==> config.mk <==
export PLATFORM = ihp-sg13g2
export DESIGN_NAME = hcu_param
export DESIGN_NICKNAME = d
export VERILOG_FILES = /design/src/rtl/hcu_pkg.sv /design/src/rtl/hcu_stall_timer.sv /design/src/rtl/hcu_param.sv
export SDC_FILE = /design/constraint.sdc
export NUM_CORES = 1
export LEC_CHECK = 0
export BUFFER_PORTS_ARGS = -buffer_cell sg13g2_buf_4
export CORE_ASPECT_RATIO = 1.2
export CORE_MARGIN = 20
export CORE_UTILIZATION = 45
export DETAILED_ROUTE_END_ITERATION = 7
export PLACE_DENSITY = 0.71
export SLEW_MARGIN = 30
export SYNTH_ARGS = -nofsm -noshare
export SYNTH_HDL_FRONTEND = slang
export SYNTH_SLANG_ARGS = --single-unit
==> constraint.sdc <==
create_clock -name clk -period 3.95 [get_ports clk]
set_clock_uncertainty 0.15 [all_clocks]
set_input_delay 0.395 -clock clk [delete_from_list [all_inputs] [get_ports clk]]
set_output_delay 0.395 -clock clk [all_outputs]
set_load 0.005 [all_outputs]
==> src/rtl/hcu_pkg.sv <==
// Shared types and helpers for the hazard control unit.
//   hcu_state_t   : sequencer states (IDLE, LOAD_STALL, FLUSH, BR_WAIT)
//   timer_width() : width of the shared down-counter for a parameter set
//   params_legal(): elaboration-time sanity check of the top parameters
package hcu_pkg;

  typedef enum logic [1:0] {
    IDLE       = 2'd0,
    LOAD_STALL = 2'd1,
    FLUSH      = 2'd2,
    BR_WAIT    = 2'd3
  } hcu_state_t;

  // Counter width: $clog2(max(cycles)+1), never narrower than one bit.
  function automatic int timer_width(input int ld_cyc, input int fl_cyc, input int br_cyc);
    int m;
    int w;
    m = ld_cyc;
    if (fl_cyc > m) m = fl_cyc;
    else m = m;
    if (br_cyc > m) m = br_cyc;
    else m = m;
    w = $clog2(m + 1);
    return (w < 1) ? 1 : w;
  endfunction

  function automatic bit params_legal(input int reg_aw, input int ld_cyc, input int fl_cyc,
                                      input int br_cyc, input int cnt_w);
    return (reg_aw >= 1) && (ld_cyc >= 1) && (fl_cyc >= 1) && (br_cyc >= 0) && (cnt_w >= 1);
  endfunction

endpackage

==> src/rtl/hcu_stall_timer.sv <==
// Loadable down-counter with a zero flag, shared by every sequencer state.
//   clk, reset (async, active-low)
//   load / load_val : overwrite the count
//   dec             : decrement by one (sticks at zero)
//   zero            : count is zero
module hcu_stall_timer
  import hcu_pkg::*;
#(
  parameter int W = 2
) (
  input  logic         clk,
  input  logic         reset,
  input  logic         load,
  input  logic [W-1:0] load_val,
  input  logic         dec,
  output logic         zero
);

  logic [W-1:0] count_q;
  logic [W-1:0] count_d;

  // Next count: load has priority over decrement.
  always_comb begin
    count_d = count_q;
    if (load) begin
      count_d = load_val;
    end else if (dec && (count_q != {W{1'b0}})) begin
      count_d = count_q - W'(1);
    end else begin
      count_d = count_q;
    end
  end

  // Count register.
  always_ff @(posedge clk or negedge reset) begin
    if (!reset) count_q <= {W{1'b0}};
    else        count_q <= count_d;
  end

  assign zero = (count_q == {W{1'b0}});

endmodule

==> src/rtl/hcu_param.sv <==
// Hazard control unit for the F/D/E/W pipeline.
//   Inputs : per-stage hazard info (load/dest/sources in E, sources in D,
//            writeback dest/enable, branch/jump in D, branch + outcome in E),
//            perf_clr (sync counter clear), reset (async, active-low).
//   Outputs: stage stalls/flushes, redirect_F, W->E forwarding selects,
//            busy (sequencer active), saturating stall_F cycle count.
// Trigger-cycle controls are combinational so the hazard is covered in the
// same cycle it is detected; the sequencer then holds them for the rest of
// the configured duration.
module hcu_param
  import hcu_pkg::*;
#(
  parameter int REG_AW             = 5,
  parameter int LOAD_STALL_CYCLES  = 2,
  parameter int LOAD_DEP_CHECK     = 1,
  parameter int FLUSH_CYCLES       = 1,
  parameter int FLUSH_W_ON_MISPRED = 1,
  parameter int BR_WAIT_CYCLES     = 1,
  parameter int CNT_W              = 16
) (
  input  logic              clk,
  input  logic              reset,
  input  logic              load_E,
  input  logic [REG_AW-1:0] rd_E,
  input  logic [REG_AW-1:0] rs1_D,
  input  logic [REG_AW-1:0] rs2_D,
  input  logic [REG_AW-1:0] rs1_E,
  input  logic [REG_AW-1:0] rs2_E,
  input  logic [REG_AW-1:0] rd_W,
  input  logic              regwe_W,
  input  logic              branch_D,
  input  logic              jump_D,
  input  logic              branch_E,
  input  logic              cond_met_E,
  input  logic              perf_clr,
  output logic              stall_F,
  output logic              stall_D,
  output logic              stall_E,
  output logic              stall_W,
  output logic              flush_D,
  output logic              flush_E,
  output logic              flush_W,
  output logic              redirect_F,
  output logic              fwd_a_E,
  output logic              fwd_b_E,
  output logic              busy,
  output logic [CNT_W-1:0]  stall_cycles
);

  localparam int TW = timer_width(LOAD_STALL_CYCLES, FLUSH_CYCLES, BR_WAIT_CYCLES);
  // Reload values: the trigger cycle already counts as one asserted cycle.
  localparam logic [TW-1:0] LS_INIT = TW'((LOAD_STALL_CYCLES > 1) ? LOAD_STALL_CYCLES - 2 : 0);
  localparam logic [TW-1:0] FL_INIT = TW'((FLUSH_CYCLES > 1) ? FLUSH_CYCLES - 2 : 0);
  localparam logic [TW-1:0] BR_INIT = TW'((BR_WAIT_CYCLES > 1) ? BR_WAIT_CYCLES - 2 : 0);
  localparam logic          FW_MIS  = (FLUSH_W_ON_MISPRED != 0);

  if (!params_legal(REG_AW, LOAD_STALL_CYCLES, FLUSH_CYCLES, BR_WAIT_CYCLES, CNT_W)) begin : g_bad_params
    $error("hcu_param: illegal parameter set");
  end

  hcu_state_t       state_q, state_d;
  logic             br_done_q, br_done_d;
  logic [CNT_W-1:0] stall_cycles_q, stall_cycles_d;

  logic          mispred_s, ld_haz_s, br_haz_s, dep_hit_s;
  logic          tmr_load_s, tmr_dec_s, tmr_zero_s;
  logic [TW-1:0] tmr_val_s;
  logic          stall_s, flush_de_s, flush_w_s, redirect_s;

  hcu_stall_timer #(.W(TW)) u_timer (
    .clk      (clk),
    .reset    (reset),
    .load     (tmr_load_s),
    .load_val (tmr_val_s),
    .dec      (tmr_dec_s),
    .zero     (tmr_zero_s)
  );

  // Hazard detection; rd_E == x0 never creates a true dependency.
  always_comb begin
    mispred_s = branch_E & ~cond_met_E;
    dep_hit_s = (rd_E != {REG_AW{1'b0}}) && ((rd_E == rs1_D) || (rd_E == rs2_D));
    ld_haz_s  = load_E & ((LOAD_DEP_CHECK == 0) | dep_hit_s);
    br_haz_s  = (branch_D | jump_D) & ~br_done_q & (BR_WAIT_CYCLES > 0);
  end

  // Sequencer next-state and control decode; mispredict pre-empts any state.
  always_comb begin
    state_d    = state_q;
    br_done_d  = 1'b0;
    tmr_load_s = 1'b0;
    tmr_val_s  = {TW{1'b0}};
    tmr_dec_s  = 1'b0;
    stall_s    = 1'b0;
    flush_de_s = 1'b0;
    flush_w_s  = 1'b0;
    redirect_s = 1'b0;
    if (mispred_s) begin
      flush_de_s = 1'b1;
      flush_w_s  = FW_MIS;
      redirect_s = 1'b1;
      tmr_load_s = 1'b1;
      tmr_val_s  = FL_INIT;
      state_d    = (FLUSH_CYCLES > 1) ? FLUSH : IDLE;
    end else begin
      case (state_q)
        IDLE: begin
          if (ld_haz_s) begin
            stall_s    = 1'b1;
            flush_de_s = 1'b1;
            tmr_load_s = 1'b1;
            tmr_val_s  = LS_INIT;
            state_d    = (LOAD_STALL_CYCLES > 1) ? LOAD_STALL : IDLE;
          end else if (br_haz_s) begin
            stall_s    = 1'b1;
            flush_de_s = 1'b1;
            tmr_load_s = 1'b1;
            tmr_val_s  = BR_INIT;
            state_d    = (BR_WAIT_CYCLES > 1) ? BR_WAIT : IDLE;
            br_done_d  = (BR_WAIT_CYCLES == 1);
          end else begin
            state_d = IDLE;
          end
        end
        LOAD_STALL, BR_WAIT: begin
          stall_s    = 1'b1;
          flush_de_s = 1'b1;
          if (tmr_zero_s) begin
            state_d   = IDLE;
            br_done_d = (state_q == BR_WAIT);
          end else begin
            tmr_dec_s = 1'b1;
          end
        end
        FLUSH: begin
          flush_de_s = 1'b1;
          if (tmr_zero_s) state_d = IDLE;
          else            tmr_dec_s = 1'b1;
        end
        default: state_d = IDLE;
      endcase
    end
  end

  // Saturating stall counter; clear wins over increment.
  always_comb begin
    stall_cycles_d = stall_cycles_q;
    if (perf_clr) begin
      stall_cycles_d = {CNT_W{1'b0}};
    end else if (stall_s && (stall_cycles_q != {CNT_W{1'b1}})) begin
      stall_cycles_d = stall_cycles_q + CNT_W'(1);
    end else begin
      stall_cycles_d = stall_cycles_q;
    end
  end

  // Sequencer and counter registers.
  always_ff @(posedge clk or negedge reset) begin
    if (!reset) begin
      state_q        <= IDLE;
      br_done_q      <= 1'b0;
      stall_cycles_q <= {CNT_W{1'b0}};
    end else begin
      state_q        <= state_d;
      br_done_q      <= br_done_d;
      stall_cycles_q <= stall_cycles_d;
    end
  end

  // Controls are forced low while reset is held, including the combinational triggers.
  assign stall_F      = reset & stall_s;
  assign stall_D      = reset & stall_s;
  assign stall_E      = 1'b0;
  assign stall_W      = 1'b0;
  assign flush_D      = reset & flush_de_s & ~stall_s;
  assign flush_E      = reset & flush_de_s;
  assign flush_W      = reset & flush_w_s;
  assign redirect_F   = reset & redirect_s;
  assign fwd_a_E      = reset & regwe_W & (rd_W != {REG_AW{1'b0}}) & (rd_W == rs1_E);
  assign fwd_b_E      = reset & regwe_W & (rd_W != {REG_AW{1'b0}}) & (rd_W == rs2_E);
  assign busy         = reset & (state_q != IDLE);
  assign stall_cycles = stall_cycles_q;

endmodule

-- Yosys cells after proc, flatten, opt, wreduce, memory -nomap -nowiden
Cells that the tools add are included.
- logic and storage cells: 69
- input bits: 39
- output and inout port bits: 27
- bits in registers: 21
- muxes and demuxes: 24
- add/sub/neg operators: 2
- equal/unequal tests: 9
- bitwise logic cells: 16
- reductions and logical operators: 14
- operators with widths (kind ; count):
    2-to-1 mux 16 bit ; 2
    == test 5 bit ; 4
    adder 16 x 1 -> 16 bit (second input constant) ; 1
    != test 16 bit (second input constant) ; 1
    2-to-1 mux 1 bit ; 14
    AND 1 bit ; 12
    nonzero test 5 bit ; 2
    2-to-1 mux 2 bit ; 4
    nonzero test 2 bit ; 4
    case mux 1 bit (2 select lines) ; 3
    == test 2 bit (second input constant) ; 2
    zero test 2 bit ; 2
    case mux 2 bit (2 select lines) ; 1
    logical AND 1 bit ; 3
    != test 3 x 1 -> 1 bit (second input constant) ; 1
    NOT 1 bit ; 3
    OR reduction 3 bit ; 1
    == test 2 x 1 -> 1 bit (second input constant) ; 1
    OR reduction 2 bit ; 1
    subtractor 2 x 1 -> 2 bit (second input constant) ; 1
    logical OR 1 bit ; 1
    bitwise OR 1 bit ; 1

-- Longest topological paths before layout
Gate-level depths: netlist of the first run.
- word-level depth: 10
- gate-level depth with buffers: 7
- gate-level depth less buffers: 6

-- By module
Synthesis of the first run repeated with hierarchy kept, for this count alone.
- cells, all modules: 175
- area total of the unflattened synthesis: 2581.8 um^2
- by module, submodules not included (module ; times used ; area an instance (um^2) ; cells each ; sequential area each (um^2)):
    hcu_param ; 1 ; 2405.9 ; 164 ; 881.8
    hcu_stall_timer ; 1 ; 176.0 ; 11 ; 98.0

-- Worst setup path before layout of the first run
Ideal clock, no wire load.
- path type: in2out
- from: in rd_E[4]
- to: out stall_F
- arrival: 1.309 ns
- slack: 2.096 ns
- buffers on the path: 2
- cell stages on the path: 7
- required time: 3.405 ns
- cells stage by stage: xor2_1 > nor3_2 > a22oi_1 > o21ai_1 > buf_8 > and3_1 > buf_1
- cells in the longest elaborated chain, start to end: 8
- elaborated cells on any way between the ends: 10
- those cells by class: 2 x eq/ne; 3 x mux; 2 x bitwise; 3 x reduce/logical
- RTL lines (item ; line ; text):
    from (decl) ; hcu_param.sv:24 ; input logic [REG_AW-1:0] rd_E,
    == test 5 bit ; hcu_param.sv:82 ; dep_hit_s = (rd_E != {REG_AW{1'b0}}) && ((rd_E == rs1_D) || (rd_E == rs2_D));
    logical OR 1 bit ; hcu_param.sv:82 ;
    logical AND 1 bit (*) ; hcu_param.sv:82 ;
    AND 1 bit (*) ; hcu_param.sv:83 ; ld_haz_s = load_E & ((LOAD_DEP_CHECK == 0) | dep_hit_s);
    2-to-1 mux 1 bit (*) ; hcu_param.sv:108 ; if (ld_haz_s) begin
    case mux 1 bit (2 select lines) (*) ; hcu_param.sv:106 ; case (state_q)
    2-to-1 mux 1 bit (*) ; hcu_param.sv:98 ; if (mispred_s) begin
    AND 1 bit (*) ; n/a ;
    to (decl) ; hcu_param.sv:36 ; output logic stall_F,
Every way passes the cells marked *; elsewhere a longest branch is shown, timed or not.

-- Worst setup path in the final report of the first run
- from: in rd_E[4]
- to: out stall_D
- cells in the longest elaborated chain, start to end: 8
- elaborated cells on any way between the ends: 10
- those cells by class: 2 x eq/ne; 3 x mux; 2 x bitwise; 3 x reduce/logical
- RTL lines (item ; line ; text):
    == test 5 bit ; hcu_param.sv:82 ;
    logical OR 1 bit ; hcu_param.sv:82 ;
    logical AND 1 bit (*) ; hcu_param.sv:82 ;
    AND 1 bit (*) ; hcu_param.sv:83 ;
    2-to-1 mux 1 bit (*) ; hcu_param.sv:108 ;
    case mux 1 bit (2 select lines) (*) ; hcu_param.sv:106 ;
    2-to-1 mux 1 bit (*) ; hcu_param.sv:98 ;
    AND 1 bit (*) ; hcu_param.sv:172 ; assign stall_D = reset & stall_s;
    to (decl) ; hcu_param.sv:37 ; output logic stall_D,
Marked as above.

==> results of run 1 <==
-- path summary, 6_finish.rpt --
kind                                                      to                   startpoint  slack, ps
worst max register to register  stall_cycles[14]$_DFFE_PN0P_  stall_cycles[3]$_DFFE_PN0P_       2220
max in group asynchronous        stall_cycles[3]$_DFFE_PN0P_                        reset       2910
worst min register to register           br_done_q$_DFF_PN0_          br_done_q$_DFF_PN0_        120
worst max-delay path                                 stall_D                      rd_E[4]       1870
min in group asynchronous                br_done_q$_DFF_PN0_                        reset        240
worst min-delay path                     br_done_q$_DFF_PN0_          br_done_q$_DFF_PN0_        120
-- where the power goes --
part / total (mW) / internal (mW) / switching [mW]
combinational: 0.0793 / 0.0428 / 0.0365
clock: 0.0920 / 0.0465 / 0.0454
sequential: 0.285 / 0.281 / 0.00375
total: 0.456 / 0.370 / 0.0857
-- metal layers --
layer	share of wire [%]	vias up	track usage (%)
Metal1	-	758	-
Metal2	56	642	16.8
Metal3	43	23	10.0
Metal4	1.2	0	0
Metal5	0	-	0
-- Yosys cell counts, drive strengths merged (2+ instances only) --
library cell and number:
nor4 7, dfrbpq 20, inv 14, nor3 8, a21oi 11, nand2b 2
and2 3, buf 10, a21o 7, and4 2, o21ai 6, and3 3
mux2 6, nand3 11, nor2b 6, nand4 10, nor2 18, xnor2 7
xor2 14, nand2 8
-- through the flow --
step	instance area [um^2]	util, %	hold slack, ps
6_report	3540	65.0	122
5_1_grt	3540	65.0	136
4_1_cts	3540	65.0	126
3_5_place_dp	3470	63.7	112
3_3_place_gp	3470	63.7	103
2_1_floorplan	2590	-	90.0
-- cells by family after synthesis --
group                  Yosys count  share of synthesized area, %
buffers and inverters           24                          6.66
AO/OA/AOI/OAI                   25                          9.82
other                            1                         0.281
flip-flops                      20                          37.9
XOR/XNOR                        21                          11.8
AND/OR/NAND/NOR                 80                          29.4
multiplexers                     6                          4.21
-- area by class of cell --
| type | count | area, um^2 | share of cell area [%] |
|---|---|---|---|
| tie cells | 2 | 14.5 | 0.410 |
| clock buffers | 5 | 72.6 | 2.05 |
| inverters | 14 | 76.2 | 2.15 |
| flip-flops and latches | 20 | 980 | 27.6 |
| repair buffers | 71 | 973 | 27.4 |
| multi-input cells | 132 | 1430 | 40.3 |
-- state kept, by name, summed over array words and instances (netlist names) --
signal,count
br_done_q,1
stall_cycles,16
u_timer.count_q,2
state_q,1
-- layout by cell type, fill, tap and decap left out, types with 3 or more instances in the layout --
cell type	count
nor3_2	3
mux2_1	6
nor2b_1	6
xor2_1	14
buf_4	68
nor4_1	7
nand2_1	7
a21o_1	7
nand3_1	11
buf_1	8
nand4_1	10
inv_1	14
a21oi_1	11
dfrbpq_1	20
nor3_1	5
o21ai_1	6
and3_1	3
and2_1	3
xnor2_1	7
nor2_1	18
==> results.cfg, run 1 <==
[status]
status = complete, no violations

[sta]
final_max_slew_viol_count = 0
drv_fanout = 0
fin_crit_sh_pct = 52.6
rsz0062_at_grt = no
max_freq_mhz = 481
hold_viol_final = 0
fin_ws_ps = 1870
totalNegativeSetupSlack_ps = 0
min_period_ps = 2080
setup_violations = 0
tightest_slew_ps = 402
slew_headroom_pct = 83.9

[cts]
cts.root.buffer_cell = buf_4
clkSinkCount = 20
ctsHoldBuffers = 0
cts.clk_slew.worst_paths_ps = 40
htreeDepth = 2
numCtsBuffers = 5
cts_setup_buffers = 0
cts.repair.resized = 0
clockBufferDepth = 2
clk_latency_ps = 190
cts_tree = built

[drt]
drt-initial-drc-count = 57
vias = 1423
metal3_length_um = 2700
drt-metal2-wl_um = 3470
wirelength_um = 6240
drcViolationCount = 0
postRouteAntennaNets = 0
drt-pass1-iter-count = 4
metal4_length_um = 73
via_per_inst = 5.83
detail_route.wl_per_cell_um = 25.6

[flow_run]
maxCapViolCount = 0

[synthesis]
synth_top_area_cell = dfrbpq_1
yosysWarningCount = 1
syn_inst = 177
ys_ff_latch = 20
syn_area_mm2 = 0.00259
syn_avg_cell_area_um2 = 14.6
ys_seq_area_share_pct = 37.9
synth-main-ff-cell = dfrbpq_1
synth_top_area_share_pct = 37.9
ys_types = 28
synth_area_leaders = dfrbpq_1, xor2_1, nor2_1, nand4_1, mux2_1

[global_routing]
grt_overflow = 0
grt_start_max_net_pins = 9
grt_pass1_vias = 1474
grt_util_all_layers_pct = 6.50
grt_first_pass_wirelength_um = 9780
antenna_found_initial = 0

[critical_path]
path_buf_inv = 2
required_ps = 3400
slowest_stage = o21ai_1
path_depth = 7
critPathMostFrequentCell = buf_4
cp-start-kind = primary input
crit_family = compound AO/OA/AOI/OAI gates
worst_ep_arrival_time_ps = 1530
reg2reg_depth = 7
path_cells = buf_4 -> xor2_1 -> nor3_2 -> a22oi_1 -> o21ai_1 -> and3_1 -> buf_4
crit_type = in -> out
critPathMaxStageDelay_ps = 380
cp_max_fo = 8
cp-end-kind = primary output

[power]
powerDensity_mw_per_mm2 = 129
finalPower_mw = 0.456
vdd_ir_drop_max_uv = 882
leakagePower_nw = 141

[die]
die-area_mm2 = 0.0134
io_pins = 66
start_util_pct = 47.5
num_rows = 21
die_h_um = 123
dieWidth_um = 109
coreArea_mm2 = 0.00545
tap_cells = 0

[placed_design]
finalWeightedCongestion = 0.594
numPortBuffers = 63
place_ws_ps = 1870
hpwl_um = 5360
dp_cells = 239

[cells_and_area]
syn_to_final_growth_pct = 37.0
nets = 285
fillers = 287
drive_gt1_share_pct = 29.5
diodes = 0
final_cells = 244

[min_path]
hp-class = reg -> reg
min_path_cells = 1
No activity file was read; power rests on OpenSTA's default activity.
==> run 2, diff against run 1 <==
Settings changed: ABC_AREA set to 1.
Clock period 3.95 ns to 2.02 ns, I/O delays scaled along.
==> results.cfg, run 2 <==
[status]
status = complete, no violations

[cells_and_area]
nets = 318
final_cell_mix = buf_4, nand2_1, inv_1
final_cells = 277
syn_to_final_growth_pct = 39.6
diodes = 0
drive_gt1_share_pct = 26.7
fin_util_pct = 66.1
layout_commonest_cell = buf_4
largest_reg_flops = 16

[critical_path]
cp-end-kind = flip-flop
worst_ep_arrival_time_ps = 1760
reg2reg_depth = 12
cp_max_fo = 7
crit_type = reg -> reg
required_ps = 1940
cp-start-kind = flip-flop

[drt]
drt-initial-drc-count = 45
via_per_inst = 5.32
vias = 1475
postRouteAntennaNets = 0
wirelength_um = 5920
drt-pass1-iter-count = 4
detail_route.wl_per_cell_um = 21.4
drcViolationCount = 0

[power]
powerDensity_mw_per_mm2 = 244
leakagePower_nw = 132
vdd_ir_drop_max_uv = 1740

[synthesis]
ys_seq_area_share_pct = 37.9
yosysMostFrequentCell = nand2_1
syn_avg_cell_area_um2 = 12.7
ys_types = 23
yosysWarningCount = 1
ys_ff_latch = 20
syn_area_mm2 = 0.00258
syn_inst = 203
synth_area_leaders = dfrbpq_1, nand2_1, nand3_1, nor2_1, inv_1
synth-main-ff-cell = dfrbpq_1
synth.top_cells.by_count = nand2_1, inv_1, nor2_1, nand3_1, dfrbpq_1
synth_top_area_cell = dfrbpq_1
synth_top_area_share_pct = 37.9

[sta]
slew_headroom_pct = 90.5
hold_ws_ps = 107
fin_crit_sh_pct = 91.0
final_max_slew_viol_count = 0
min_period_ps = 1840
fin_ws_ps = 181
rsz0062_at_grt = no
hold_viol_final = 0
setup_violations = 0
tightest_slew_ps = 237
max_freq_mhz = 544
totalNegativeSetupSlack_ps = 0
drv_fanout = 0

[placed_design]
finalWeightedCongestion = 0.573
dp_cells = 272
hpwl_um = 5100
place_ws_ps = 185
numPortBuffers = 63

[min_path]
min_path_cells = 4
hp-class = in -> reg

[global_routing]
grt_start_max_net_pins = 9
grt_overflow = 0
grt_pass1_vias = 1507
antenna_found_initial = 0
grt_util_all_layers_pct = 6.35
grt_first_pass_wirelength_um = 9480

[cts]
clkSinkCount = 20
numCtsBuffers = 5
ctsHoldBuffers = 0
htreeDepth = 2
cts.repair.resized = 0
cts.clk_slew.worst_paths_ps = 40
cts_tree = built
clk_latency_ps = 190
cts_setup_buffers = 0
cts.root.buffer_cell = buf_4
clockBufferDepth = 2

[die]
dieWidth_um = 109
io_pins = 66
tap_cells = 0
die-area_mm2 = 0.0134
coreArea_mm2 = 0.00545
die_h_um = 123
num_rows = 21
start_util_pct = 47.4

[flow_run]
maxCapViolCount = 0
==> run 2: cell count changes in the layout (fill, tap and decap cells not counted), moves of 8 or more <==
cell     before  now
nor3_1        5   14
nand2_1       7   37
nand3_1      11   21
xor2_1       14    6
inv_1        14   27
==> run 2: cell families (layout without fill, tap and decap cells) <==
family	after synthesis	in the layout	share of synthesized area [%]
other cells	1	2	0.281
buf+inv	36	109	8.57
compound gates	12	12	5.06
simple gates	118	118	39.1
xor+xnor	16	16	9.00
flops	20	20	37.9
==> run 2: final cells by class <==
| type | count | area [um^2] |
|---|---|---|
| fill | 322 | 1850 |
| multi-input combinational | 146 | 1370 |
| timing repair buffer | 77 | 1020 |
| sequential | 20 | 980 |
| inverter | 27 | 147 |
| clock buffer | 5 | 72.6 |
| tie | 2 | 14.5 |
==> run 2: through the flow <==
stage | area, um^2 | power [mW]
after global routing | 3600 | 0.918
after CTS | 3600 | 0.888
after floorplan | 2590 | 0.628
final | 3600 | 0.880
after detailed placement | 3530 | 0.717
after global placement | 3530 | 0.715
==> run 2: critical path, stage by stage, from the launching register on <==
cell and delay [ps]:
dfrbpq_1 230, nand2_2 80, nor3_2 120, nand4_1 180
nor3_2 110, nand4_1 150, nor3_2 130, nand3_1 130
nand2_2 100, nand2_2 110, buf_1 130, nand2_1 50
nand2_1 40
==> run 2: power breakdown <==
group	internal, mW	switching (mW)
Sequential	0.550	0.00649
Clock	0.0907	0.0804
Combinational	0.0825	0.0696
Total	0.724	0.156
==> run 2: final timing paths <==
| path | start | to | slack, ps |
|---|---|---|---|
| max reg2reg | stall_cycles[1]$_DFFE_PN0P_ | stall_cycles[7]$_DFFE_PN0P_ | 180 |
| min reg2reg | u_timer.count_q[1]$_DFFE_PN0P_ | u_timer.count_q[1]$_DFFE_PN0P_ | 140 |
| max | stall_cycles[1]$_DFFE_PN0P_ | stall_cycles[7]$_DFFE_PN0P_ | 180 |
| max in group asynchronous | reset | stall_cycles[3]$_DFFE_PN0P_ | 1150 |
| min | perf_clr | stall_cycles[5]$_DFFE_PN0P_ | 110 |
| min in group asynchronous | reset | state_q[0]$_DFFE_PN0P_ | 250 |
==> run 2: per-layer routing <==
layer   vias to the layer above  wire length, um  GRT usage [%]
Metal1                      826                -              -
Metal2                      628             3100           16.6
Metal3                       21             2710           9.67
Metal4                        0              114              0
Metal5                        -                0              0
==> run 3, diff against run 2 <==
Settings changed: ABC_CLOCK_PERIOD_IN_PS set to 2020, CTS_BUF_LIST set to sg13g2_buf_8.
==> results.cfg, run 3 (synthesized netlist as in run 2, its figures left out) <==
[cells_and_area]
nets = 318
diodes = 0
seqCellArea_um2 = 980
layout_commonest_cell = buf_4
syn_to_final_growth_pct = 41.3
final_cell_mix = buf_4, nand2_1, inv_1
multiInputGateArea_mm2 = 0.00137
largest_reg_flops = 16
fillers = 318
fin_util_pct = 67.0
drive_gt1_share_pct = 26.7

[critical_path]
worst_ep_arrival_time_ps = 1710
cp-start-kind = flip-flop
cp-end-kind = flip-flop
crit_type = reg -> reg
crit_start = stall_cycles[1]$_DFFE_PN0P_
rr_startpoint = stall_cycles[1]$_DFFE_PN0P_
cp_max_fo = 7
required_ps = 1890

[power]
powerDensity_mw_per_mm2 = 270
vdd_ir_drop_max_uv = 2170
power_switching_mw = 0.169
combPwrFrac_pct = 15.5
pwr-share-clk_pct = 27.8
seq_power_share_pct = 56.7
leakagePower_nw = 131
power.internal_mw = 0.817
switching_share_pct = 17.1
finalPower_mw = 0.985

[sta]
rsz0062_at_grt = no
totalNegativeSetupSlack_ps = 0
max_freq_mhz = 543
slew_headroom_pct = 90.7
fin_crit_sh_pct = 91.2
drv_fanout = 0
min_period_ps = 1840
final_max_slew_viol_count = 0
tightest_slew_ps = 233
setup_violations = 0
hold_viol_final = 0

[drt]
drcViolationCount = 0
drt-initial-drc-count = 52
via_per_inst = 5.24
drt-metal2-wl_um = 3160
postRouteAntennaNets = 0
detail_route.wl_per_cell_um = 21.4
wirelength_um = 5940
drt-pass1-iter-count = 4
metal4_length_um = 89
metal3_length_um = 2690
vias = 1452

[die]
die-area_mm2 = 0.0134
tap_cells = 0
die_h_um = 123
io_pins = 66
dieWidth_um = 109
start_util_pct = 47.4
num_rows = 21
coreArea_mm2 = 0.00545

[status]
status = complete, no violations

[placed_design]
finalWeightedCongestion = 0.573
numPortBuffers = 63
hpwl_um = 5100

[global_routing]
antenna_found_initial = 0
grt_start_max_net_pins = 9
grt_overflow = 0
grt_first_pass_wirelength_um = 9470
grt_pass1_vias = 1505
grt_util_all_layers_pct = 6.36

[cts]
clkSinkCount = 20
ctsHoldBuffers = 0
clockBufferDepth = 2
cts.clk_slew.worst_paths_ps = 20
htreeDepth = 2
cts_setup_buffers = 0
numCtsBuffers = 5
clk_latency_ps = 140
cts_tree = built
cts.root.buffer_cell = buf_8
cts.repair.resized = 0

[min_path]
hold_start = u_timer.count_q[1]$_DFFE_PN0P_
hp-class = reg -> reg

[flow_run]
maxCapViolCount = 0
## run 3: final timing paths
check,endpoint,cells past startpoint,slack (ps)
hold reg to reg,u_timer.count_q[1]$_DFFE_PN0P_,2,130
min in group asynchronous,state_q[0]$_DFFE_PN0P_,2,300
setup reg to reg,stall_cycles[7]$_DFFE_PN0P_,12,180
hold / removal,u_timer.count_q[1]$_DFFE_PN0P_,2,130
max in group asynchronous,stall_cycles[5]$_DFFE_PN0P_,3,1110
setup / recovery,stall_cycles[7]$_DFFE_PN0P_,12,180
## run 3: routing by layer
| layer | up-vias | track usage (%) | share of wire [%] |
|---|---|---|---|
| Metal2 | 615 | 16.7 | 53 |
| Metal5 | - | 0 | 0 |
| Metal3 | 15 | 9.65 | 45 |
| Metal4 | 0 | 0 | 1.5 |
| Metal1 | 822 | - | - |
## run 3: area by class of cell
type	instances	area share, %
Timing Repair Buffer	77	27.8
Sequential cell	20	26.9
Tie cell	2	0.398
Clock buffer	5	3.23
Inverter	27	4.03
Multi-Input combinational cell	146	37.6
## run 3: per-stage QoR
step	setup WS (ps)	instance area, um^2	hold WS [ps]	cells
3_3_place_gp	268	3530	135	272
6_report	177	3650	134	277
5_1_grt	28.8	3650	145	277
2_1_floorplan	253	2590	110	204
4_1_cts	182	3650	136	277
3_5_place_dp	185	3530	129	272
## run 3: critical path, cell delays in order, from the launching register on
cell      delay [ps]
dfrbpq_1         220
nand2_2           80
nor3_2           120
nand4_1          180
nor3_2           110
nand4_1          150
nor3_2           130
nand3_1          130
nand2_2          100
nand2_2          120
buf_1            140
nand2_1           50
nand2_1           40
## run 3: power by group through the flow
stage          Sequential [mW]  Combinational, mW  Clock (mW)
2_1_floorplan            0.564             0.0643           0
3_3_place_gp             0.563              0.152           0
3_5_place_dp             0.563              0.153           0
4_1_cts                  0.559              0.154       0.282
5_1_grt                  0.559              0.168       0.297
6_report                 0.559              0.153       0.274
